==> config.mk <==
export PLATFORM = asap7
export DESIGN_NAME = mem_delay_line_flat
export DESIGN_NICKNAME = d
export VERILOG_FILES = /design/src/rtl/mem_delay_line_if.sv /design/src/rtl/mem_delay_line.sv /design/src/flat_wrapper.sv
export SDC_FILE = /design/constraint.sdc
export NUM_CORES = 2
export LEC_CHECK = 0
export ABC_AREA = 1
export BUFFER_PORTS_ARGS = -buffer_cell BUFx2_ASAP7_75t_R
export CAP_MARGIN = 20
export CORE_UTILIZATION = 30
export CORNER = BC
export CTS_CLUSTER_SIZE = 16
export DETAILED_ROUTE_END_ITERATION = 10
export GPL_ROUTABILITY_DRIVEN = 0
export GPL_TIMING_DRIVEN = 0
export PLACE_DENSITY_LB_ADDON = 0.15
export SLEW_MARGIN = 10
export SYNTH_ARGS = -nofsm -noshare
export SYNTH_HDL_FRONTEND = slang
export SYNTH_SLANG_ARGS = --single-unit
==> constraint.sdc <==
# times in ps, capacitances in fF
create_clock -name clk -period 460 [get_ports clk]
set_clock_uncertainty 10 [all_clocks]
set_input_delay 46 -clock clk [delete_from_list [all_inputs] [get_ports clk]]
set_output_delay 46 -clock clk [all_outputs]
set_load 3 [all_outputs]
==> src/rtl/mem_delay_line_if.sv <==
// Streaming sample bus for mem_delay_line: advance enable, tagged input sample
// and the tagged delayed sample.
interface mem_delay_line_if #(
  parameter int NCH   = 4,
  parameter int WIDTH = 16
);
  logic                 en;
  logic                 din_valid;
  logic [NCH*WIDTH-1:0] din;
  logic                 dout_valid;
  logic [NCH*WIDTH-1:0] dout;

  modport master (
    output en, din_valid, din,
    input  dout_valid, dout
  );

  modport slave (
    input  en, din_valid, din,
    output dout_valid, dout
  );
endinterface

==> src/rtl/mem_delay_line.sv <==
// Multi-channel delay line with runtime-programmable delay, stall, per-sample
// valid tracking, flush on reload and a primed indication.
module mem_delay_line #(
  parameter int  NCH       = 4,
  parameter int  WIDTH     = 16,
  parameter int  MAX_DEPTH = 32,
  localparam int DW        = $clog2(MAX_DEPTH + 1)
) (
  input  logic            clk,
  input  logic            rst,
  mem_delay_line_if.slave bus,
  input  logic            cfg_load,
  input  logic [DW-1:0]   delay_cfg,
  output logic            primed,
  output logic [DW-1:0]   cur_delay
);

  localparam int AW     = (MAX_DEPTH > 1) ? $clog2(MAX_DEPTH) : 1;
  localparam int DATA_W = NCH * WIDTH;

  logic [DATA_W-1:0]    data_q [MAX_DEPTH];
  logic [DATA_W-1:0]    data_d [MAX_DEPTH];
  logic [MAX_DEPTH-1:0] valid_q, valid_d;
  logic [DW-1:0]        cur_delay_q, cur_delay_d;
  logic [DW-1:0]        fill_q, fill_d;
  logic [DW-1:0]        delay_clamped;
  logic [AW-1:0]        sel;

  always_comb begin
    delay_clamped = delay_cfg;
    if (delay_cfg == '0) begin
      delay_clamped = DW'(1);
    end else if (delay_cfg > DW'(MAX_DEPTH)) begin
      delay_clamped = DW'(MAX_DEPTH);
    end
  end

  always_comb begin
    data_d      = data_q;
    valid_d     = valid_q;
    cur_delay_d = cur_delay_q;
    fill_d      = fill_q;

    if (bus.en) begin
      data_d[0]  = bus.din;
      valid_d[0] = bus.din_valid;
      for (int i = 1; i < MAX_DEPTH; i++) begin
        data_d[i]  = data_q[i-1];
        valid_d[i] = valid_q[i-1];
      end
    end

    // Reload invalidates everything in flight; only a sample captured on the
    // reload edge itself survives, as the first sample under the new delay.
    if (cfg_load) begin
      cur_delay_d = delay_clamped;
      for (int i = 1; i < MAX_DEPTH; i++) begin
        valid_d[i] = 1'b0;
      end
      if (bus.en) begin
        fill_d = DW'(1);
      end else begin
        valid_d[0] = 1'b0;
        fill_d     = '0;
      end
    end else if (bus.en && (fill_q < cur_delay_q)) begin
      fill_d = fill_q + DW'(1);
    end
  end

  always_ff @(posedge clk) begin
    if (rst) begin
      for (int i = 0; i < MAX_DEPTH; i++) begin
        data_q[i] <= '0;
      end
      valid_q     <= '0;
      cur_delay_q <= DW'(MAX_DEPTH);
      fill_q      <= '0;
    end else begin
      data_q      <= data_d;
      valid_q     <= valid_d;
      cur_delay_q <= cur_delay_d;
      fill_q      <= fill_d;
    end
  end

  // cur_delay_q is always within [1, MAX_DEPTH], so the tap index fits AW bits.
  assign sel            = AW'(cur_delay_q - DW'(1));
  assign bus.dout       = data_q[sel];
  assign bus.dout_valid = valid_q[sel];
  assign primed         = (fill_q >= cur_delay_q);
  assign cur_delay      = cur_delay_q;

endmodule

==> src/flat_wrapper.sv <==
// flat-port wrapper written by rule: the top's interface ports become plain ports
module mem_delay_line_flat 
#(
  parameter int  NCH       = 4,
  parameter int  WIDTH     = 16,
  parameter int  MAX_DEPTH = 32,
  localparam int DW        = $clog2(MAX_DEPTH + 1)
)
  (clk, rst, cfg_load, delay_cfg, primed, cur_delay, bus_en, bus_din_valid, bus_din, bus_dout_valid, bus_dout);
  mem_delay_line_if #(.NCH(NCH), .WIDTH(WIDTH)) bus_i ();
  input  logic clk;
  input  logic rst;
  input  logic cfg_load;
  input  logic [DW-1:0] delay_cfg;
  output logic primed;
  output logic [DW-1:0] cur_delay;
  input wire logic [$bits(bus_i.en)-1:0] bus_en;
  input wire logic [$bits(bus_i.din_valid)-1:0] bus_din_valid;
  input wire logic [$bits(bus_i.din)-1:0] bus_din;
  output wire logic [$bits(bus_i.dout_valid)-1:0] bus_dout_valid;
  output wire logic [$bits(bus_i.dout)-1:0] bus_dout;
  assign bus_i.en = bus_en;
  assign bus_i.din_valid = bus_din_valid;
  assign bus_i.din = bus_din;
  assign bus_dout_valid = bus_i.dout_valid;
  assign bus_dout = bus_i.dout;
  mem_delay_line #(.NCH(NCH), .WIDTH(WIDTH), .MAX_DEPTH(MAX_DEPTH)) u_core (.clk(clk), .rst(rst), .bus(bus_i), .cfg_load(cfg_load), .delay_cfg(delay_cfg), .primed(primed), .cur_delay(cur_delay));
endmodule
==> run summary <==
number of global-route vias before repair: 92238
number of clock buffers inserted by TritonCTS: 152
Yosys top cell by area: DFFHQNx1_ASAP7_75t_R
post-synthesis sequential element count: 2092
max cap viols: 0
setup violators final: 22
Area Growth Syn to Fin: 10.74%
floorplan die area: 0.005151 mm²
Clock H-tree levels: 4
ranking of synthesized cells by area: DFFHQNx1_ASAP7_75t_R (42%), OA21x2_ASAP7_75t_R (29%), AOI22x1_ASAP7_75t_R (9.1%)
DP Area: 0.001493 mm²
Final Cell Area: 0.001617 mm²
CTS clk-pin slew, worst paths: 12 ps
Slew HR: 59.58%
summed instance area of the synthesized netlist: 0.001460 mm²
kind of end point of the critical path: primary output
leakage power summed over all cells: 1.056 µW
buffer cell driving the clock tree root: BUFx16f_ASAP7_75t_R
CP max stage delay: 38 ps
net count of the mapped netlist: 11551
Distinct cells, synth: 27
antenna diode count: 0
routed wire length: 46730 µm
proportion of netlist area held by the largest area contributor: 41.78%
endpoint of the worst setup timing path: bus_dout[58]
largest net degree at the start of global routing: 17
sequential standard cell area: 610.0 µm²
worst reg2reg path depth: 10
detail-routed via count per cell: 8.136
run status: finished, violations left
number of detailed-routing iterations run before antenna repair: 4
IR drop worst, VDD: 4652 µV
M4 wire len: 2924 µm
top cells by count, synth: OA21x2_ASAP7_75t_R (4158), INVx1_ASAP7_75t_R (2095), DFFHQNx1_ASAP7_75t_R (2092)
class of the worst hold path: in -> reg
aggregate global-route resource usage: 10.48%
placeable core region: 0.004856 mm²
quantity of I/O buffers inserted on ports: 144
synthesized area per cell: 0.1272 µm²
setup TNS: -67.97 ps
share of flip-flops with an asynchronous set or reset after synthesis: 0%
number of top-level pins: 147
kind of start point of the critical path: flip-flop
deepest clock path buffer count: 4
cell type group with the largest total delay on the critical path: buffers and inverters
most repeated library cell on the critical path: BUFx12f_ASAP7_75t_R
Cell Rows: 258
upper clock frequency limit: 2144 MHz
top_reg_cell synth: DFFHQNx1_ASAP7_75t_R
warnings from Yosys: 1
Sinks on Clock Net: 2092
wire length of the first global-routing pass: 63380 µm
share of cells above drive strength 1: 49.60%
final critical delay including setup and external delays: 466.4 ps
antenna viol nets, final: 0
WL/cell: 3.554 µm
number of DRC markers in iteration 0: 1530
vias after detailed routing: 106986
clock tree from TritonCTS: done
remaining global-route overflow: 0
peak fanout along the critical path: 7
share of synthesized area occupied by flip-flops and latches: 41.78%
setup slack on the worst flop-to-flop path: 250 ps
capture point of the worst reg-to-reg path: u_core.fill_q[3]$_SDFFE_PP0P_
required time of the critical path: 404 ps
number of nets in the layout: 12438
Die X-Extent: 71.77 µm
power density over the cells: 11070 mW/mm²
buffers plus inverters on the worst setup path: 6
crit path setup slack, layout: -6.380 ps
setup repair after global routing missed its margin: true
kind of critical path: reg -> out
source-to-sink clock delay at the later pin of the worst-skew pair: 103 ps
Worst EP arrival: 410 ps
placed cell count: 12396
HPWL after detailed placement: 37070 µm
# fillers: 22544
detailed-routing wirelength on M2: 19090 µm
Initial Util: 30.07%
Post-Place Worst Slack: 55.90 ps
violated checks: negative setup slack
source of the worst register-to-register timing path: u_core.cur_delay[2]$_SDFFE_PP0P_
slowest cell on the critical path: XOR2x2_ASAP7_75t_R
Final Hold Fails: 0
Post-Synthesis Cells: 11476
area used by multi-input combinational logic: 683.2 µm²
max-slew violations: 0
cells along the critical path: BUFx6f > NAND2x2 > XOR2x2 > INVx4 > BUFx12f > BUFx12f > BUFx12f > AO21x2 > AOI21x1 > OAI21x1 > NAND2x1 > BUFx3
most common cell in the netlist: OA21x2_ASAP7_75t_R
routed wire length on M3: 23840 µm
Worst path depth: 12
die boundary height: 71.77 µm
post-route clock period utilization: 101.4%
DRC: 0
source of the critical timing path: u_core.cur_delay[0]$_SDFFE_PP0P_
total power after layout: 17910 µW
final standard cell count with taps included and fillers excluded: 13149
slew at the pin closest to its max-slew limit: 129.3 ps
-- per-stage QoR --
stage	util, %	hold WS [ps]
after floorplan	-	30.73
after detailed placement	30.75	34.77
after CTS	33.16	0.006786
after global routing	33.30	18.12
final	33.30	21.91
after global placement	30.75	34.15
-- worst reg2reg max path, stage delays in order (launching register included) --
cell and delay, ps:
DFFHQNx2_ASAP7_75t_R 44, BUFx3_ASAP7_75t_R 20, XOR2x2_ASAP7_75t_R 25, NOR2x1_ASAP7_75t_R 9, NAND2x1_ASAP7_75t_R 9, NOR2x1_ASAP7_75t_R 10, NOR3x1_ASAP7_75t_R 27, OAI21x1_ASAP7_75t_R 11
BUFx2_ASAP7_75t_R 16, AOI21x1_ASAP7_75t_R 8, BUFx2_ASAP7_75t_R 14
-- power by group --
group          leakage, µW  total [µW]  internal, µW  switching [µW]
logic                0.647        3430          1500            1930
clock network       0.0703        7030          4400            2630
registers            0.338        7450          7340             114
-- area by class of cell --
cell class / count / area share [%]
inverters: 2100 / 5.688
multi-input cells: 6257 / 42.25
well taps: 776 / 1.399
plain buffers: 1025 / 5.198
clock buffers: 157 / 4.124
clock inverters: 7 / 0.05860
flip-flops and latches: 2092 / 37.72
repair buffers: 735 / 3.560
-- sequential cells by signal, summed over array words and instances (netlist names) --
signal	flops
u_core.cur_delay	6
u_core.valid_q	32
u_core.data_q	2048
u_core.fill_q	6
-- layer usage --
metal	track usage [%]	part of all wire, %
M7	0	0
M6	0	0.0021
M5	1.457	1.9
M4	1.760	6.3
M3	22.91	51
M2	24.35	41
-- kinds of logic after synthesis --
family	count (synthesis)	synth area share, %
xor+xnor	10	0.1098
compound gates	6136	45.89
buf+inv	3127	11.53
simple gates	111	0.6879
flops	2092	41.78
-- how the worst min path moves through the flow --
| stage | startpoint | to | slack (ps) | depth (start not counted) |
|---|---|---|---|---|
| after floorplan | rst | u_core.fill_q[0]$_SDFFE_PP0P_ | 31 | 1 |
| after global placement | u_core.cur_delay[5]$_SDFFE_PP1P_ | u_core.cur_delay[5]$_SDFFE_PP1P_ | 34 | 1 |
| after detailed placement | u_core.cur_delay[5]$_SDFFE_PP1P_ | u_core.cur_delay[5]$_SDFFE_PP1P_ | 35 | 1 |
| after CTS | bus_din[33] | u_core.data_q[2017]$_SDFFE_PP0P_ | 0.007 | 9 |
| after global routing | bus_din_valid | u_core.valid_q[0]$_SDFF_PP0_ | 18 | 8 |
| final | bus_en | u_core.fill_q[1]$_SDFFE_PP0P_ | 22 | 6 |
-- cell usage in the layout, fill, tap and decap left out, drive strengths merged, types with 2 or more instances in the layout --
cell type and instances:
NAND2 83, AO21 457, OA21 4158, AO22 130, AND2 4, NOR3 2
XOR2 7, DFFHQN 2092, BUF 1917, XNOR2 3, AOI22 909, INV 2107
NOR2 21, AO32 5, AOI21 271, OAI21 205
-- repair_timing --
item	4_1_cts	5_1_grt
hold buffers	531	0
endpoints found under the setup margin	65	65
cloned	5	3
pin swaps	80	54
endpoints found under the hold margin	108	0
setup buffers	23	29
gates resized for setup	283	91
Power figures use the tool's default switching activity.
